<file path="config.mk">
export PLATFORM = asap7
export DESIGN_NAME = gold_interaction_ctrl
export DESIGN_NICKNAME = d
export VERILOG_FILES = /design/src/rtl/gold_interaction_ctrl.sv
export SDC_FILE = /design/constraint.sdc
export NUM_CORES = 1
export LEC_CHECK = 0
export ABC_AREA = 1
export BUFFER_PORTS_ARGS = -buffer_cell BUFx2_ASAP7_75t_R
export CORE_UTILIZATION = 49
export CORNER = WC
export DETAILED_ROUTE_END_ITERATION = 8
export PLACE_DENSITY_LB_ADDON = 0.08
export SLEW_MARGIN = 5
export SYNTH_ARGS = -nofsm -noshare
export SYNTH_HDL_FRONTEND = slang
export SYNTH_SLANG_ARGS = --single-unit
</file>
<file path="constraint.sdc">
# times in ps, capacitances in fF
create_clock -name clk -period 760 [get_ports clk]
set_input_delay 38 -clock clk [delete_from_list [all_inputs] [get_ports clk]]
set_output_delay 38 -clock clk [all_outputs]
set_load 1 [all_outputs]
</file>
<file path="src/rtl/gold_interaction_ctrl.sv">
// Per-frame gold bag interaction decisions (push, fall, eat, crush) from the pixel draw stream.
// Optional side-column push blocking is compiled in with `define GOLD_PUSH_BLOCK_EN.
module gold_interaction_ctrl #(
  parameter int CELL_SIZE     = 32,
  parameter int DIRT_THRESH   = 4,
  parameter int PUSH_FRAMES   = 2,
  parameter int SCREEN_BOTTOM = 448
) (
  input  logic               clk,
  input  logic               reset,
  input  logic               startOfFrame,
  input  logic signed [10:0] pixelX,
  input  logic signed [10:0] pixelY,
  input  logic               digger_draw_req,
  input  logic               gold_draw_req,
  input  logic               dirt_draw_req,
  input  logic signed [10:0] digger_topLeftX,
  input  logic signed [10:0] digger_topLeftY,
  input  logic signed [10:0] gold_topLeftX,
  input  logic signed [10:0] gold_topLeftY,
  input  logic        [3:0]  gold_state,
  output logic               collision,
  output logic               side,
  output logic               can_fall,
  output logic               been_eaten,
  output logic               digger_killed
);

  typedef enum logic [1:0] {
    WAIT_FRAME = 2'd0,
    SCAN       = 2'd1,
    EVAL       = 2'd2
  } state_t;

  localparam logic signed [11:0] CELL_S   = 12'(CELL_SIZE);
  localparam logic signed [11:0] HALF_S   = 12'(CELL_SIZE / 2);
  localparam logic signed [11:0] BOTTOM_S = 12'(SCREEN_BOTTOM);
  localparam logic        [5:0]  THRESH   = 6'(DIRT_THRESH);
  localparam logic        [5:0]  DIRT_SAT = 6'd32;
  localparam logic        [1:0]  PUSH_N   = 2'(PUSH_FRAMES);

  state_t      state_q, state_d;
  logic        ovl_q, ovl_d;
  logic [5:0]  dirt_cnt_q, dirt_cnt_d;
  logic [1:0]  push_cnt_q, push_cnt_d;
  logic        collision_q, collision_d;
  logic        side_q, side_d;
  logic        can_fall_q, can_fall_d;
  logic        been_eaten_q, been_eaten_d;
  logic        digger_killed_q, digger_killed_d;

  // All geometry is widened to 12 bits so edge positions cannot wrap into the probe row.
  logic signed [11:0] px_s, py_s, dig_x_s, dig_y_s, gold_x_s, gold_y_s;
  logic signed [11:0] probe_y_s, probe_x_hi_s, dy_s, dy_abs_s;

  assign px_s     = {pixelX[10], pixelX};
  assign py_s     = {pixelY[10], pixelY};
  assign dig_x_s  = {digger_topLeftX[10], digger_topLeftX};
  assign dig_y_s  = {digger_topLeftY[10], digger_topLeftY};
  assign gold_x_s = {gold_topLeftX[10], gold_topLeftX};
  assign gold_y_s = {gold_topLeftY[10], gold_topLeftY};

  assign probe_y_s    = gold_y_s + CELL_S;
  assign probe_x_hi_s = gold_x_s + CELL_S - 12'sd1;
  assign dy_s         = dig_y_s - gold_y_s;
  assign dy_abs_s     = (dy_s < 12'sd0) ? -dy_s : dy_s;

  logic digger_right, in_probe, bottom_ok;
  logic gs_rest, gs_fall, gs_crash;

  assign digger_right = dig_x_s > gold_x_s;
  assign in_probe     = (py_s == probe_y_s) && (px_s >= gold_x_s) && (px_s <= probe_x_hi_s);
  assign bottom_ok    = probe_y_s < BOTTOM_S;
  assign gs_rest      = gold_state == 4'd0;
  assign gs_fall      = gold_state == 4'd1;
  assign gs_crash     = gold_state == 4'd2;

  logic       approach, push_block, push_fire, eaten_nxt;
  logic [1:0] push_inc;

`ifdef GOLD_PUSH_BLOCK_EN
  logic [5:0]         side_dirt_cnt_q, side_dirt_cnt_d;
  logic signed [11:0] side_col_x_s;
  logic               in_side;

  // The probed column follows whichever side the digger is on right now.
  assign side_col_x_s = digger_right ? (gold_x_s - 12'sd1) : (gold_x_s + CELL_S);
  assign in_side      = (px_s == side_col_x_s) && (py_s >= gold_y_s) && (py_s <= probe_y_s - 12'sd1);
  assign push_block   = side_dirt_cnt_q > THRESH;
`else
  assign push_block   = 1'b0;
`endif

  assign approach  = ovl_q && gs_rest && (dy_abs_s < HALF_S);
  assign push_inc  = (push_cnt_q == 2'd3) ? 2'd3 : push_cnt_q + 2'd1;
  assign push_fire = approach && (push_inc >= PUSH_N) && !push_block;
  assign eaten_nxt = been_eaten_q | (ovl_q & gs_crash);

  always_comb begin
    state_d         = state_q;
    ovl_d           = ovl_q;
    dirt_cnt_d      = dirt_cnt_q;
    push_cnt_d      = push_cnt_q;
    collision_d     = collision_q;
    side_d          = side_q;
    can_fall_d      = can_fall_q;
    been_eaten_d    = been_eaten_q;
    digger_killed_d = digger_killed_q;
`ifdef GOLD_PUSH_BLOCK_EN
    side_dirt_cnt_d = side_dirt_cnt_q;
`endif
    case (state_q)
      WAIT_FRAME: begin
        if (startOfFrame) state_d = SCAN;
      end
      SCAN: begin
        // A pixel on the closing startOfFrame cycle still belongs to this frame.
        if (digger_draw_req && gold_draw_req) ovl_d = 1'b1;
        if (dirt_draw_req && in_probe && (dirt_cnt_q < DIRT_SAT)) dirt_cnt_d = dirt_cnt_q + 6'd1;
`ifdef GOLD_PUSH_BLOCK_EN
        if (dirt_draw_req && in_side && (side_dirt_cnt_q < DIRT_SAT))
          side_dirt_cnt_d = side_dirt_cnt_q + 6'd1;
`endif
        if (startOfFrame) state_d = EVAL;
      end
      EVAL: begin
        push_cnt_d      = (approach && !push_fire && !push_block) ? push_inc : 2'd0;
        collision_d     = push_fire && !eaten_nxt;
        side_d          = digger_right;
        can_fall_d      = gs_rest && (dirt_cnt_q <= THRESH) && bottom_ok && !push_fire && !eaten_nxt;
        been_eaten_d    = eaten_nxt;
        digger_killed_d = ovl_q && gs_fall && !eaten_nxt;
        ovl_d           = 1'b0;
        dirt_cnt_d      = 6'd0;
`ifdef GOLD_PUSH_BLOCK_EN
        side_dirt_cnt_d = 6'd0;
`endif
        state_d         = SCAN;
      end
      default: state_d = WAIT_FRAME;
    endcase
  end

  always_ff @(posedge clk or posedge reset) begin
    if (reset) begin
      state_q         <= WAIT_FRAME;
      ovl_q           <= 1'b0;
      dirt_cnt_q      <= 6'd0;
      push_cnt_q      <= 2'd0;
      collision_q     <= 1'b0;
      side_q          <= 1'b0;
      can_fall_q      <= 1'b0;
      been_eaten_q    <= 1'b0;
      digger_killed_q <= 1'b0;
`ifdef GOLD_PUSH_BLOCK_EN
      side_dirt_cnt_q <= 6'd0;
`endif
    end else begin
      state_q         <= state_d;
      ovl_q           <= ovl_d;
      dirt_cnt_q      <= dirt_cnt_d;
      push_cnt_q      <= push_cnt_d;
      collision_q     <= collision_d;
      side_q          <= side_d;
      can_fall_q      <= can_fall_d;
      been_eaten_q    <= been_eaten_d;
      digger_killed_q <= digger_killed_d;
`ifdef GOLD_PUSH_BLOCK_EN
      side_dirt_cnt_q <= side_dirt_cnt_d;
`endif
    end
  end

  assign collision     = collision_q;
  assign side          = side_q;
  assign can_fall      = can_fall_q;
  assign been_eaten    = been_eaten_q;
  assign digger_killed = digger_killed_q;

endmodule

</file>
==> results of run 1 <==
-- cell type report --
type                    instances  share of cell area, %
repair buffers                 82                  10.38
multi-input cells             336                  66.70
inverters                     102                  7.749
well taps                      72                  3.646
tie cells                      15                  1.140
clock buffers                   4                 0.5065
flip-flops and latches         15                  9.876
-- what timing repair did --
item                                   in CTS  in global routing
hold buffers                                1                  0
endpoints found under the hold margin       1                  0
setup buffers                               0                  0
-- cell usage in the layout, fill, tap and decap left out, types with 2 or more instances in the layout --
| cell type | instances |
|---|---|
| OAI22x1 | 6 |
| NAND3x1 | 15 |
| OA21x2 | 6 |
| OR5x1 | 2 |
| AO22x1 | 9 |
| AOI21x1 | 33 |
| NAND2x1 | 56 |
| OR2x2 | 4 |
| NOR3x1 | 10 |
| MAJx2 | 2 |
| OAI21x1 | 45 |
| XOR2x2 | 19 |
| XNOR2x2 | 10 |
| AND3x1 | 8 |
| BUFx2 | 86 |
| NOR2x2 | 4 |
| AND2x2 | 14 |
| TIEHIx1 | 15 |
| OR3x1 | 4 |
| INVx1 | 102 |
| AO21x1 | 10 |
| NOR2x1 | 53 |
| AND4x1 | 5 |
| NAND2x2 | 7 |
| DFFASRHQNx1 | 15 |
| AOI221x1 | 2 |
| AOI22x1 | 6 |
-- synthesized netlist by cell type, types with 2 or more instances --
cell         count  area share (%)
AOI221x1         2            0.83
AND3x1           8             1.4
OAI22x1          6             1.8
AOI22x1          6             1.8
XNOR2x2         10             3.3
BUFx2            3            0.45
AND2x2          14             2.5
OR5x1            2            0.48
NAND2x2          7             2.1
OR2x2            4            0.71
NAND2x1         56              10
AOI21x1         33             7.8
NOR2x2           4             1.2
AO21x1          10             1.8
MAJx2            2            0.54
XOR2x2          19             6.2
NOR3x1          10             3.3
DFFASRHQNx1     15              12
NOR2x1          53             9.5
OR3x1            4            0.71
OA21x2           6             1.2
AND4x1           5             1.0
AO22x1           9             2.4
NAND3x1         15             4.9
OAI21x1         45              11
INVx1          102             9.1
-- critical path: cells and delay by family --
kind | cells | cell delay (ps)
AND/OR/NAND/NOR | 6 | 191
AO/OA/AOI/OAI | 6 | 180
buffers and inverters | 3 | 125
XOR/XNOR | 1 | 82
adder cells (fa/ha/maj) | 1 | 53
-- kinds of logic after synthesis --
family / after synthesis
AO/OA/AOI/OAI: 118
buffers and inverters: 107
flip-flops: 15
AND/OR/NAND/NOR: 185
other: 1
XOR/XNOR: 30
adder cells (fa/ha/maj): 3
-- state kept, by name (all words and copies together), names as in the netlist --
signal	flops
push_cnt_q	1
state_q	2
side	1
been_eaten	1
can_fall	1
digger_killed	1
collision	1
dirt_cnt_q	6
ovl_q	1
-- per-stage QoR --
| step | total power [mW] | utilization (%) | instances |
|---|---|---|---|
| floorplan | 0.07889 | - | 473 |
| global placement | 0.09296 | 59.24 | 621 |
| detailed placement | 0.09352 | 59.24 | 621 |
| CTS | 0.1032 | 59.62 | 626 |
| global route | 0.1081 | 59.62 | 626 |
| finish | 0.1025 | 59.62 | 626 |
-- where the power goes --
group	internal [mW]	switching [mW]
Clock	0.00416	0.00554
Combinational	0.0297	0.0427
Sequential	0.0167	0.00323
-- metal layers --
layer | wire, µm | GRT usage, % | up-vias
M7 | 0 | 0 | -
M5 | 45 | 2.413 | 0
M1 | - | - | 1643
M6 | 0 | 0 | 0
M3 | 403 | 15.09 | 172
M4 | 81 | 2.444 | 43
M2 | 379 | 18.78 | 1955
-- worst max path at each step --
stage	startpoint	end
5_1_grt	gold_topLeftY[5]	can_fall$_DFFE_PP0P_
6_report	gold_topLeftY[5]	can_fall$_DFFE_PP0P_
2_1_floorplan	gold_topLeftY[5]	can_fall$_DFFE_PP0P_
3_5_place_dp	gold_topLeftY[5]	can_fall$_DFFE_PP0P_
3_3_place_gp	gold_topLeftY[5]	can_fall$_DFFE_PP0P_
4_1_cts	gold_topLeftY[5]	can_fall$_DFFE_PP0P_
==> flow_metrics.py, run 1 <==
metrics = {
    "outcome": {
        "status": "complete, no violations",
    },
    "final_layout": {
        "multi_input_area_um2": 38.40,
        "n_fill_cell": 626,
        "fin_nets": 632,
        "regArea_um2": 5.686,
        "synthToLayoutAreaGrowth_pct": 17.39,
        "diodes": 0,
        "postLayoutCellArea_um2": 57.58,
        "drive_gt1_share_pct": 27.80,
    },
    "min_path": {
        "worstHoldStart": "digger_draw_req",
        "hp-class": "in -> reg",
        "whs_path_depth": 2,
        "holdPathEnd": "ovl_q$_DFFE_PP0P_",
    },
    "drt": {
        "drtPass1Iterations": 4,
        "routed_via_density": 6.091,
        "vias": 3813,
        "detail-route-antenna-nets": 0,
        "wl_per_cell_um": 1.452,
        "route.detailed.drc": 0,
        "drt_wl_total_um": 909,
        "first_iter_violations": 35,
    },
    "global_route": {
        "grt_max_degree": 16,
        "grt_pass1_vias": 3829,
        "overflow": 0,
        "grtUsageTotal_pct": 7.927,
        "grt_pass1_wl_um": 1584,
    },
    "setup_path": {
        "cp_common_cell": "OAI21x1",
        "r2r_setup_slack_ps": 234,
        "critPathArrivalTime_ps": 672,
        "critPathKind": "in -> reg",
        "cp-start-kind": "input pin",
        "path_cells": "BUFx2 > XNOR2x2 > NAND2x1 > NOR3x1 > OAI21x1 > AOI21x1 > OAI22x1 > FAx1 > INVx1 > OAI21x1 > INVx1 > AOI21x1 > NAND2x1 > NOR2x1 > NAND3x1 > NOR3x1 > OAI21x1",
        "slowest_stage": "XNOR2x2",
        "worst_path_largest_cell_delay_ps": 82,
        "reg2reg_depth": 11,
        "worstReg2RegEnd": "dirt_cnt_q[3]$_DFFE_PP0P_",
        "reg2reg_from": "state_q[0]$_DFFE_PP0P_",
        "path_max_fanout": 8,
        "cp_data_required_time_ps": 794,
        "setup.worst_path.end_class": "flop",
    },
    "clocking": {
        "cts-buffers-inserted": 3,
        "cts-resized-gates": 0,
        "cts_tree": "done",
        "path_clk_slew_ps": 39,
        "clkSinkCount": 15,
        "cts-htree-levels": 1,
        "clk_root_buffer_cell": "BUFx2",
        "clk_latency_ps": 62,
        "cts_buffer_depth": 2,
    },
    "power": {
        "ir_drop_uv": 1361,
        "power_density_mw_per_mm2": 1780,
        "leakage_nw": 543.8,
    },
    "timing": {
        "maxSlewHeadroom_pct": 38.13,
        "fin_ws_ps": 122.4,
        "hold_violations": 0,
        "worstMarginPinSlew_ps": 198.0,
        "hold_ws_ps": 6.575,
        "skew_ps": 3.602,
        "fin_crit_ps": 637.6,
        "finalSetupTns_ps": 0,
        "setup_viol": 0,
        "rsz0062_at_grt": "no",
        "finalCritPeriodShare_pct": 83.89,
        "maxSlewViolCount": 0,
        "max_freq_mhz": 1569,
    },
    "yosys": {
        "synthAdderAreaFrac_pct": 0.9512,
        "synth_comb_area_leader": "simple AND/OR/NAND/NOR gates",
        "synth_xor_area_share_pct": 9.839,
        "synth_cell_types": 35,
        "synth-simple-area-share_pct": 38.88,
        "async_flop_share_pct": 100.0,
        "synth-compound-area-share_pct": 28.63,
        "ys_ff_latch": 15,
        "synth.cell_area_um2": 49.05,
        "synth_ff_type": "DFFASRHQNx1",
        "netlist_instances": 459,
        "ys_warn_count": 1,
        "syn_area_per_cell_um2": 0.1069,
        "seq_area_frac_synth_pct": 11.59,
    },
    "floorplanning": {
        "coreArea_um2": 96.58,
        "die_area_um2": 144.1,
        "start_util_pct": 50.78,
        "die_w_um": 12.00,
        "die_h_um": 12.00,
        "ios": 81,
        "fp-row-count": 36,
    },
    "placed_design": {
        "io_buffers": 80,
        "dp_hpwl_um": 859.1,
        "placement.cell_area_um2": 57.21,
        "dpl_worst_slack_ps": 49.77,
        "gp_congestion": 0.5364,
    },
    "run": {
        "drv_cap": 0,
    },
}
Power figures use the tool's default switching activity.
==> run 2, diff against run 1 <==
--- a/config.mk
+++ b/config.mk
@@ -5,7 +5,7 @@
 export SDC_FILE = /design/constraint.sdc
 export NUM_CORES = 1
 export LEC_CHECK = 0
-export ABC_AREA = 1
+export ABC_AREA = 0
 export BUFFER_PORTS_ARGS = -buffer_cell BUFx2_ASAP7_75t_R
 export CORE_UTILIZATION = 49
 export CORNER = WC
==> constraint.sdc (replaced) <==
# times in ps, capacitances in fF
create_clock -name clk -period 540 [get_ports clk]
set_input_delay 27 -clock clk [delete_from_list [all_inputs] [get_ports clk]]
set_output_delay 27 -clock clk [all_outputs]
set_load 1 [all_outputs]
==> run 2 against run 1 <==
  * The run now ends with setup timing unresolved
  * Count of clock-buffer cells in the layout unchanged
  * Critical path depth decreased by 1
  * Die area decreased by 14%
  * Area after synthesis decreased by 16%
  * Sequential share of layout area increased by 0.85 points
  * Non-clock buffer count increased by 52
  * Synthesized cell count decreased by 22%
  * Cell count decreased by 9.6%
  * First-iteration DRC count increased by 69%
  * Cell area decreased by 8.0%
  * Critical path type unchanged
  * Largest cell class unchanged
  * Highest routed layer unchanged
==> flow_metrics.py, run 2 <==
metrics = {
    "outcome": {
        "status": "complete, but fails checks",
        "failed_checks": "setup timing",
    },
    "drt": {
        "first_iter_violations": 59,
        "drtPass1Iterations": 2,
        "route.detailed.drc": 0,
        "routed_via_density": 6.761,
        "wl_per_cell_um": 1.678,
        "detail-route-antenna-nets": 0,
        "drt_wl_total_um": 950,
        "vias": 3827,
    },
    "clocking": {
        "cts-buffers-inserted": 3,
        "cts-htree-levels": 1,
        "clk_latency_ps": 64,
        "clk_root_buffer_cell": "BUFx2",
        "cts_buffer_depth": 2,
        "path_clk_slew_ps": 43,
        "cts_tree": "done",
        "clkSinkCount": 15,
    },
    "global_route": {
        "grtUsageTotal_pct": 9.436,
        "grt_pass1_wl_um": 1567,
        "grt_pass1_vias": 3664,
        "grt_max_degree": 16,
        "overflow": 0,
    },
    "floorplanning": {
        "die_w_um": 11.15,
        "die_h_um": 11.15,
        "ios": 81,
        "start_util_pct": 50.76,
        "die_area_um2": 124.3,
        "fp-row-count": 33,
        "coreArea_um2": 80.83,
    },
    "yosys": {
        "synth_top_area_share_pct": 13.86,
        "yosys-top-cells-count": "66 x INVx1, 20 x OR3x1, 18 x AND3x1",
        "ys_ff_latch": 15,
        "seq_area_frac_synth_pct": 13.86,
        "synth.cell_area_um2": 41.03,
        "netlist_instances": 360,
        "synth_cell_types": 42,
        "syn_area_per_cell_um2": 0.1140,
        "yosys-top-cells-area": "DFFASRHQNx1 14%, INVx1 7.0%, XNOR2x2 6.3%",
        "async_flop_share_pct": 100.0,
        "synth_ff_type": "DFFASRHQNx1",
        "ys_warn_count": 1,
        "synth_most_common_cell": "INVx1",
        "synth_top_area_cell": "DFFASRHQNx1",
    },
    "final_layout": {
        "most-common-layout-cells": "133 x BUFx2, 64 x INVx1, 20 x OR3x1, 18 x AND3x1, 17 x NOR2x1",
        "final_common_cell": "BUFx2",
        "utilization_pct": 65.57,
        "regMostFlops": "dirt_cnt_q",
        "diodes": 0,
        "fin_nets": 578,
        "postLayoutCellArea_um2": 53.00,
        "fin_cells": 566,
        "largest_reg_flops": 6,
        "synthToLayoutAreaGrowth_pct": 29.18,
        "reg_top3": "dirt_cnt_q: 6 flops, state_q: 2 flops",
        "drive_gt1_share_pct": 48.00,
    },
    "power": {
        "comb_power_share_pct": 65.3,
        "power_frac_seq_pct": 19.9,
        "ir_drop_uv": 1859,
        "p_sw_uw": 49.66,
        "sw_frac_of_total_pct": 39.30,
        "power_density_mw_per_mm2": 2384,
        "clkPwrFrac_pct": 14.8,
        "internal-power_uw": 76.15,
        "leakage_nw": 550.5,
    },
    "timing": {
        "hold_violations": 0,
        "finalCritPeriodShare_pct": 107.0,
        "skew_ps": 5.771,
        "fin_ws_ps": -37.94,
        "maxSlewHeadroom_pct": 40.96,
        "fin_crit_ps": 577.9,
        "worstMarginPinSlew_ps": 188.9,
        "finalSetupTns_ps": -112.5,
        "rsz0062_at_grt": "yes",
        "setup_viol": 5,
        "max_freq_mhz": 1730,
        "maxSlewViolCount": 0,
    },
    "placed_design": {
        "dp.cells": 559,
        "io_buffers": 80,
        "dp_hpwl_um": 846.6,
        "gp_congestion": 0.5646,
        "dpl_worst_slack_ps": -123.6,
        "placement.cell_area_um2": 51.93,
    },
    "setup_path": {
        "path_cells": "BUFx12f > XNOR2x1 > INVx2 > AO221x1 > AO21x1 > OA211x2 > OA31x2 > AO21x1 > MAJx2 > FAx1 > NOR2x1 > OR3x1 > NOR3x1 > OA21x2 > AND3x1 > AO32x1",
        "cp-start-kind": "input pin",
        "r2r_setup_slack_ps": -7,
        "critPathKind": "in -> reg",
        "path_max_fanout": 3,
        "critPathArrivalTime_ps": 613,
        "slowest_stage": "OA211x2",
        "reg2reg_depth": 9,
        "cp_data_required_time_ps": 575,
        "reg2reg_from": "dirt_cnt_q[5]$_DFFE_PP0P_",
        "setup.worst_path.end_class": "flop",
        "cp_common_cell": "AO21x1",
        "worstReg2RegEnd": "dirt_cnt_q[1]$_DFFE_PP0P_",
        "worst_path_largest_cell_delay_ps": 59,
    },
    "min_path": {
        "hp-class": "in -> async",
    },
    "run": {
        "drv_cap": 0,
    },
}
[run 2: cell count changes after synthesis, sizes merged, moves of 15 or more]
cell / change
OR3: +16
NOR2: -40
NAND3: -15
OAI21: -37
AOI21: -25
INV: -34
NAND2: -50
[run 2: critical path, delay by kind of cell]
family / cells / cell delay (ps)
AND/OR/NAND/NOR: 4 / 142
buffers and inverters: 2 / 30
adder cells (fa/ha/maj): 2 / 88
AO/OA/AOI/OAI: 7 / 291
XOR/XNOR: 1 / 34
[run 2: routing by layer]
layer	vias up	global-route usage (%)	wire (µm)
M1	1553	-	-
M2	2019	20.65	361
M3	214	19.29	445
M4	41	3.070	103
M5	0	2.680	40
M6	0	0	0
M7	-	0	0
[run 2: logic make-up (layout without fill, tap and decap cells)]
family	after synthesis	after routing	share of synthesized area (%)
compound gates	109	109	34.58
xor+xnor	31	31	12.22
fa+ha+maj	5	5	1.777
buf+inv	80	206	10.27
flops	15	15	13.86
other cells	1	15	0.1066
simple gates	119	119	27.19
[run 2: final cells by class]
cell class | instances | area (µm²)
sequential | 15 | 5.686
tie | 15 | 0.6561
timing repair buffer | 134 | 10.18
tap | 66 | 1.925
fill | 482 | 27.83
clock buffer | 4 | 0.4228
inverter | 68 | 3.033
multi-input combinational | 264 | 31.10
[run 2: power by group through the flow]
stage	logic [mW]	registers (mW)	clock network, mW
2_1_floorplan	0.0573	0.0260	0
3_5_place_dp	0.0812	0.0256	0
5_1_grt	0.0867	0.0254	0.0196
6_report	0.0825	0.0252	0.0187
3_3_place_gp	0.0804	0.0257	0
4_1_cts	0.0823	0.0252	0.0188
[run 2: worst max path at each step]
stage,slack [ps],start,cells after the start,to
2_1_floorplan,-129,gold_topLeftY[4],17,push_cnt_q[0]$_DFFE_PP0P_
3_3_place_gp,-113,digger_topLeftY[4],16,collision$_DFFE_PP0P_
3_5_place_dp,-124,digger_topLeftY[4],16,collision$_DFFE_PP0P_
4_1_cts,-36,gold_topLeftY[4],16,collision$_DFFE_PP0P_
5_1_grt,-53,gold_topLeftY[4],16,push_cnt_q[0]$_DFFE_PP0P_
6_report,-38,gold_topLeftY[4],16,push_cnt_q[0]$_DFFE_PP0P_
[run 2: through the flow]
step / power [mW] / hold WS (ps)
after floorplan: 0.08330 / 29.78
after global placement: 0.1061 / 62.31
after CTS: 0.1262 / 3.535
final: 0.1264 / 2.015
after detailed placement: 0.1068 / 61.38
after global routing: 0.1317 / 5.279
[run 2: what timing repair did]
item | 4_1_cts | 5_1_grt
hold buffers | 2 | 0
setup buffers | 0 | 1
resized for setup | 9 | 2
pin swaps | 9 | 5
endpoints found under the hold margin | 2 | 0
setup endpoints to repair | 7 | 6
